[src/rtl/serial_link_scheduler.sv]
// Two-requester round-robin scheduler driving one serial frame link.
// A granted payload is shifted out MSB first on sdata, framed by cs_n and
// clocked by sclk, which is divided down from clk.
module serial_link_scheduler #(
  parameter int unsigned WIDTH    = 8,
  parameter int unsigned DIV_BITS = 2
) (
  input  logic             clk,
  input  logic             rst_n,
  input  logic             req0,
  input  logic             req1,
  input  logic [WIDTH-1:0] data0,
  input  logic [WIDTH-1:0] data1,
  output logic             gnt0,
  output logic             gnt1,
  output logic             done0,
  output logic             done1,
  output logic             busy,
  output logic             sclk,
  output logic             sdata,
  output logic             cs_n
);

  typedef enum logic [1:0] {StIdle, StShift, StDone} state_e;

  // A zero-width divider is not legal, so DIV_BITS=0 uses one bit pinned at 0.
  localparam int unsigned CW = (DIV_BITS > 0) ? DIV_BITS : 1;
  localparam int unsigned BW = $clog2(WIDTH + 1);
  localparam logic [CW-1:0] DivMax = (DIV_BITS > 0) ? {CW{1'b1}} : '0;
  localparam logic [BW-1:0] BitMax = BW'(WIDTH);

  state_e           state_q, state_d;
  logic [CW-1:0]    div_q, div_d;
  logic [BW-1:0]    bit_q, bit_d;
  logic [WIDTH-1:0] shreg_q, shreg_d;
  logic             ptr_q, ptr_d;      // requester that wins a tie
  logic             owner_q, owner_d;  // requester owning the current frame
  logic             gnt0_q, gnt0_d, gnt1_q, gnt1_d;
  logic             done0_q, done0_d, done1_q, done1_d;
  logic             busy_q, busy_d, sclk_q, sclk_d, sdata_q, sdata_d, cs_n_q, cs_n_d;
  logic             win;

  // Next-state and registered-output logic.
  always_comb begin
    state_d = state_q;
    div_d   = div_q;
    bit_d   = bit_q;
    shreg_d = shreg_q;
    ptr_d   = ptr_q;
    owner_d = owner_q;
    sclk_d  = sclk_q;
    sdata_d = sdata_q;
    cs_n_d  = cs_n_q;
    gnt0_d  = 1'b0;
    gnt1_d  = 1'b0;
    done0_d = 1'b0;
    done1_d = 1'b0;
    win     = (req0 && req1) ? ptr_q : req1;

    unique case (state_q)
      StIdle: begin
        div_d   = '0;
        bit_d   = '0;
        sclk_d  = 1'b0;
        sdata_d = 1'b0;
        cs_n_d  = 1'b1;
        if (req0 || req1) begin
          owner_d = win;
          gnt0_d  = ~win;
          gnt1_d  = win;
          shreg_d = win ? data1 : data0;
          sdata_d = win ? data1[WIDTH-1] : data0[WIDTH-1];
          cs_n_d  = 1'b0;
          state_d = StShift;
        end
      end
      StShift: begin
        if (div_q == DivMax) begin
          div_d  = '0;
          sclk_d = ~sclk_q;
          if (!sclk_q) begin
            bit_d = bit_q + 1'b1;
          end else if (bit_q < BitMax) begin
            // Falling sclk edge: present the next bit well before the next rise.
            shreg_d = shreg_q << 1;
            sdata_d = shreg_q[WIDTH-2];
          end else begin
            cs_n_d  = 1'b1;
            sdata_d = 1'b0;
            done0_d = ~owner_q;
            done1_d = owner_q;
            ptr_d   = ~owner_q;
            state_d = StDone;
          end
        end else begin
          div_d = div_q + 1'b1;
        end
      end
      StDone: begin
        state_d = StIdle;
      end
      default: begin
        state_d = StIdle;
      end
    endcase

    busy_d = (state_d != StIdle);
  end

  // State and output registers with asynchronous active-low reset.
  always_ff @(posedge clk or negedge rst_n) begin
    if (!rst_n) begin
      state_q <= StIdle;
      div_q   <= '0;
      bit_q   <= '0;
      shreg_q <= '0;
      ptr_q   <= 1'b0;
      owner_q <= 1'b0;
      gnt0_q  <= 1'b0;
      gnt1_q  <= 1'b0;
      done0_q <= 1'b0;
      done1_q <= 1'b0;
      busy_q  <= 1'b0;
      sclk_q  <= 1'b0;
      sdata_q <= 1'b0;
      cs_n_q  <= 1'b1;
    end else begin
      state_q <= state_d;
      div_q   <= div_d;
      bit_q   <= bit_d;
      shreg_q <= shreg_d;
      ptr_q   <= ptr_d;
      owner_q <= owner_d;
      gnt0_q  <= gnt0_d;
      gnt1_q  <= gnt1_d;
      done0_q <= done0_d;
      done1_q <= done1_d;
      busy_q  <= busy_d;
      sclk_q  <= sclk_d;
      sdata_q <= sdata_d;
      cs_n_q  <= cs_n_d;
    end
  end

  assign gnt0  = gnt0_q;
  assign gnt1  = gnt1_q;
  assign done0 = done0_q;
  assign done1 = done1_q;
  assign busy  = busy_q;
  assign sclk  = sclk_q;
  assign sdata = sdata_q;
  assign cs_n  = cs_n_q;

endmodule

[config.mk]
export PLATFORM = asap7
export DESIGN_NAME = serial_link_scheduler
export DESIGN_NICKNAME = d
export VERILOG_FILES = /design/src/rtl/serial_link_scheduler.sv
export SDC_FILE = /design/constraint.sdc
export NUM_CORES = 1
export LEC_CHECK = 0
export ABC_CLOCK_PERIOD_IN_PS = 230
export BUFFER_PORTS_ARGS = -buffer_cell BUFx2_ASAP7_75t_R
export CORE_MARGIN = 1
export CORE_UTILIZATION = 45
export CORNER = TC
export CTS_CLUSTER_SIZE = 14
export DETAILED_ROUTE_END_ITERATION = 8
export PLACE_DENSITY = 0.73
export SYNTH_ARGS = -nofsm -noshare
export SYNTH_HDL_FRONTEND = slang
export SYNTH_SLANG_ARGS = --single-unit
[constraint.sdc]
# times in ps, capacitances in fF
create_clock -name clk -period 230 [get_ports clk]
set_input_delay 34.5 -clock clk [delete_from_list [all_inputs] [get_ports clk]]
set_output_delay 34.5 -clock clk [all_outputs]
set_load 5 [all_outputs]
======== Word-level counts from Yosys, hierarchy flattened ========
Index checks and enable logic that the tools add are counted.
storage, ports and cells
  register bits after elaboration ......... 25
  input port bits ......................... 20
  output and inout port bits .............. 8
  logic and storage cells ................. 83
operators by class
  add/sub/neg operators ................... 2
  order comparisons ....................... 1
  equality and inequality tests ........... 8
  multiplexer cells ....................... 42
  bitwise logic cells ..................... 4
  reduce and logical (&&, ||, !) cells .... 12
operators by type and width
  cell                 number
  $mux 7               5
  $mux 1               23
  $pmux 7 s2           1
  $ne 2x2->1 const B   6
  $mux 2               5
  $mux 4               2
  $pmux 2 s2           2
  $pmux 4 s2           1
  $reduce_and 4->1     2
  $pmux 1 s2           3
  $reduce_and 3->1     2
  $reduce_and 5->1     1
  $add 4x1->4 const B  1
  $lt 4x4->1 const B   1
  $not 1->1            4
  $reduce_and 2->1     2
  $reduce_bool 2->1    2
  $add 2x1->2 const B  1
  $eq 2x1->1 const B   1
  $eq 2x2->1 const B   1
  $logic_not 2->1      1
  $logic_and 1x1->1    1
  $logic_or 1x1->1     1

======== Logic depth before layout (Yosys ltp) ========
  depth after elaboration ................. 6
  mapped depth ............................ 6

======== Worst setup path after synthesis ========
No wires, ideal clock.
  path type ............................... register to register
  start ................................... reg sclk_q (netlist: sclk)
  end ..................................... reg bit_q[2]
  setup time .............................. 28.6 ps
  arrival ................................. 217.3 ps
  required time ........................... 201.4 ps
  setup slack ............................. -15.9 ps
  stages on the path, launching flop included .. 6
  buffers on the path ..................... 1
  clock period less this slack ............ 245.9 ps
  path through ............................ DFFASRHQNx1 > INVx2 > OR5x1 > BUFx6f > OA211x2 > OAI22x1
between the ends
  word-level cells in the longest chain between the ends .. 2
ends and longest elaborated chain
  what                               line  source
  from (decl)                        40    logic busy_q, busy_d, sclk_q, sclk_d, sdata_q, sdata_d, cs_n_q, cs_n_d;
  from (signal assigned)             139   sclk_q <= sclk_d;
  $ne 2x2->1 (no source line)        -
  $reduce_and 3->1 (no source line)  -
  to (signal assigned)               130   bit_q <= bit_d;
  to (decl)                          34    logic [BW-1:0] bit_q, bit_d;
Every way passes these cells.
A chain may end at the register's enable or synchronous reset.

======== Worst setup path in the final report ========
  start ................................... reg state_q[0]
  end ..................................... reg bit_q[2]
between the ends
  word-level cells in the longest chain between the ends .. 3
ends and longest elaborated chain
  what                                                                     line  source
  from (decl)                                                              32    state_e state_q, state_d;
  from (signal assigned)                                                   113   state_q <= StIdle;
  from (signal assigned)                                                   128   state_q <= state_d;
  $eq 2x1->1 / $logic_not 2->1 (equally long branches)                     60    unique case (state_q)
  $ne 2x2->1 (no source line) / $reduce_bool 2->1 (equally long branches)  -
  $reduce_and 3->1 (no source line)                                        -
Several ways; a longest one is shown, not always the timed one.

==> reports/qor.log <==
[status] run status finished, final reports clean
[detailed_routing] 1st-pass router iterations 4
[global_routing] largest net degree at the start of global routing 19
[timing] final worst path period share 99.4%
[synthesis] number of warnings issued by yosys 1
[timing] Clock Skew 5.33 ps
[timing] Hold Fails Final Rpt 0
[power] total power consumption of the routed design 0.448 mW
[floorplan] Chip Height 8.79 um
[placement] Port Buf Inserts 27
[global_routing] number of global-route vias before repair 1594
[global_routing] all-layer global routing usage 7.30%
[floorplan] number of cell rows 24
[floorplan] total I/O pin count 28
[critical_path] crit start category flop
[power] reported net switching power 0.179 mW
[floorplan] Core Footprint 43.7 um2
[power] relative contribution of combinational cells to total power 47.6%
[detailed_routing] remaining number of nets flagged by the antenna check after routing 0
[detailed_routing] number of vias after detailed routing 1647
[finish] post-layout instance count excluding filler cells 264
[timing] RSZ-0062 raised after global routing yes
[placement] Routability Congestion 0.508
[finish] number of filler cells placed in the layout 234
[critical_path] arrival time at the worst endpoint 262 ps
[detailed_routing] wl on M2 158 um
[finish] fraction of layout cells with a size suffix above 1 37.5%
[critical_path] Req. time, crit path 263 ps
[placement] placement-stage worst setup slack -4.76 ps
[finish] final core utilization 62.4%
[synthesis] number of storage elements in the synthesis netlist 25
[detailed_routing] M4 Wirelength 29 um
[synthesis] Post-synth top cells DFFASRHQNx1 (25), INVx1 (21), AO21x1 (14)
[synthesis] number of different library cells in the post-synthesis netlist 30
[detailed_routing] average detailed-routed wire length per instance 1.65 um
[timing] peak clock frequency supported by timing 4.37 GHz
[timing] Sum Neg Setup Slack 0 ps
[clocking] clock buffers created by TritonCTS 3
[detailed_routing] via count normalized by instance count 6.24
[timing] minimum clock period after layout 229 ps
[synthesis] share of Yosys cell area claimed by the top area cell type 45.7%
[timing] minimum setup slack in the final design 1.43 ps
[clocking] clock tree root buffer cell BUFx2
[power] Peak VDD IR 3.11 mV
[timing] Max-Slew Margin vs Limit 77.5%
[timing] final setup fails 0
[clocking] clock sinks 25
[power] power density over the cells 16400 mW/mm2
[global_routing] wire length of the first global-routing pass 721 um
[worst_hold_path] Hold Path Class in2reg
[floorplan] initial core utilization 47.4%
[clocking] Clock Path Buffers 2
[clocking] clock-pin slew of the registers on the worst-case setup and hold paths 46 ps
[synthesis] Seq/Total Area, Yosys 45.7%
[power] fraction of power spent switching nets 40.0%
[critical_path] kind of capture point of the worst setup path flop
[synthesis] Syn Area/Cell 0.146 um2
[detailed_routing] violation count after the first detailed-routing iteration 28
[detailed_routing] Post-Route WL 435 um
[finish] Layout area overhead 31.7%
[synthesis] leading area contributor after synthesis DFFASRHQNx1
[clocking] CTS tree done
[detailed_routing] M3 WL post-DR 234 um
[power] Internal Pwr Total 0.268 mW
[synthesis] predominant post-synthesis flop cell DFFASRHQNx1
[synthesis] total standard cell area after synthesis 20.7 um2
[synthesis] share of flip-flops with an asynchronous set or reset after synthesis 100%
[critical_path] Setup CP Type reg2reg
[placement] Post-DP HPWL 333 um
[power] total leakage power 21.1 nW
[power] clock network fraction of total power 13.0%
[synthesis] most frequently used cell type in the post-synthesis netlist DFFASRHQNx1
[finish] area used by multi-input combinational logic 9.30 um2
[synthesis] gate count of the mapped netlist 142
[finish] number of nets in the finished design 237
[critical_path] CP max FO 4
[finish] number of antenna diodes 0
[clocking] clock latency of the later-clocked register in the worst-skew pair 51 ps
[flow_run] MaxCap Viol Count 0
[global_routing] sum of overflow across all layers after global routing 0
[clocking] deepest level of the CTS H-tree 1
[critical_path] flop-to-flop setup slack 1 ps
[floorplan] Die Wd 8.79 um
[detailed_routing] DRC errors left 0
[timing] max-slew violation count 0
[timing] transition time at the pin with the least slew margin 72.0 ps
[finish] sequential cell area in the final layout 9.48 um2
[power] sequential cell fraction of total power 39.4%
[synthesis] cell types with the largest area share after synthesis DFFASRHQNx1 (46%), OAI22x1 (6.3%), AO21x1 (5.9%)
[placement] placed cells 250
[floorplan] area enclosed by the die boundary 77.2 um2
## state kept, by name, summed over array words and instances, names as in the netlist, 2 cells and up
register	cells
bit_q	4
div_q	2
shreg_q	7
state_q	2
## routing by layer
| layer | part of all wire [%] | track usage (%) | vias up |
|---|---|---|---|
| M4 | 6.7 | 1.93 | 17 |
| M1 | - | - | 621 |
| M2 | 36 | 14.7 | 922 |
| M5 | 2.8 | 1.96 | 0 |
| M3 | 54 | 16.5 | 87 |
| M6 | 0 | 0 | 0 |
| M7 | 0 | 0 | - |
## metrics by stage
| stage | cell area (um2) | hold WS, ps |
|---|---|---|
| 5_1_grt | 27.3 | 4.49 |
| 3_5_place_dp | 26.0 | 41.6 |
| 6_report | 27.3 | 7.08 |
| 3_3_place_gp | 26.0 | 41.3 |
| 2_1_floorplan | 21.8 | 7.83 |
| 4_1_cts | 27.1 | 5.26 |
## kinds of logic after synthesis
family / share of synthesized area [%]
compound gates: 31.6
buf+inv: 9.28
simple gates: 12.4
flops: 45.7
xor+xnor: 0.774
other cells: 0.211
## cell usage in the layout, fill, tap and decap left out, drive strengths merged
cell	instances
BUF	56
NOR2	4
AO22	2
INV	24
OAI22	9
OA22	1
OA211	4
TIEHI	25
AO211	1
XNOR2	1
AOI21	2
AND4	1
AND2	3
AND3	6
OR2	1
OR5	1
NAND2	7
DFFASRHQN	25
OAI21	9
AO32	6
OA21	9
OR3	3
OR4	2
AO21	14
## layout make-up
| type | instances | share of cell area [%] |
|---|---|---|
| clock buffers | 3 | 0.801 |
| clock inverters | 1 | 0.320 |
| inverters | 23 | 4.11 |
| multi-input cells | 86 | 34.1 |
| flip-flops and latches | 25 | 34.7 |
| well taps | 48 | 5.13 |
| tie cells | 25 | 4.00 |
| repair buffers | 53 | 16.9 |
## power by group through the flow
stage	combinational (mW)	clock, mW	sequential (mW)
5_1_grt	0.221	0.0624	0.179
3_5_place_dp	0.187	0	0.186
2_1_floorplan	0.150	0	0.181
4_1_cts	0.204	0.0592	0.177
6_report	0.213	0.0583	0.176
3_3_place_gp	0.183	0	0.185
## worst paths after layout
kind / from / end / cells past startpoint
worst max-delay path: state_q[0]$_DFF_PN0_ / bit_q[2]$_DFFE_PN0P_ / 4
worst max register to register: state_q[0]$_DFF_PN0_ / bit_q[2]$_DFFE_PN0P_ / 4
min in group asynchronous: rst_n / cs_n$_DFFE_PN1P_ / 4
worst min-delay path: req1 / gnt1$_DFF_PN0_ / 2
max in group asynchronous: rst_n / owner_q$_DFFE_PN0P_ / 5
worst min register to register: cs_n$_DFFE_PN1P_ / cs_n$_DFFE_PN1P_ / 1
## worst max-delay path: stages, from the launching register on
cell         delay, ps
DFFASRHQNx1         79
BUFx3               27
OR5x1               52
OA211x2             38
OAI22x1             14
## timing repair
item | CTS | global route
endpoints found under the hold margin | 12 | 0
pin swaps | 2 | 2
setup buffers | 5 | 1
hold buffers | 4 | 0
setup endpoints to repair | 5 | 10
gates resized for setup | 0 | 4
Power figures use the tool's default switching activity.
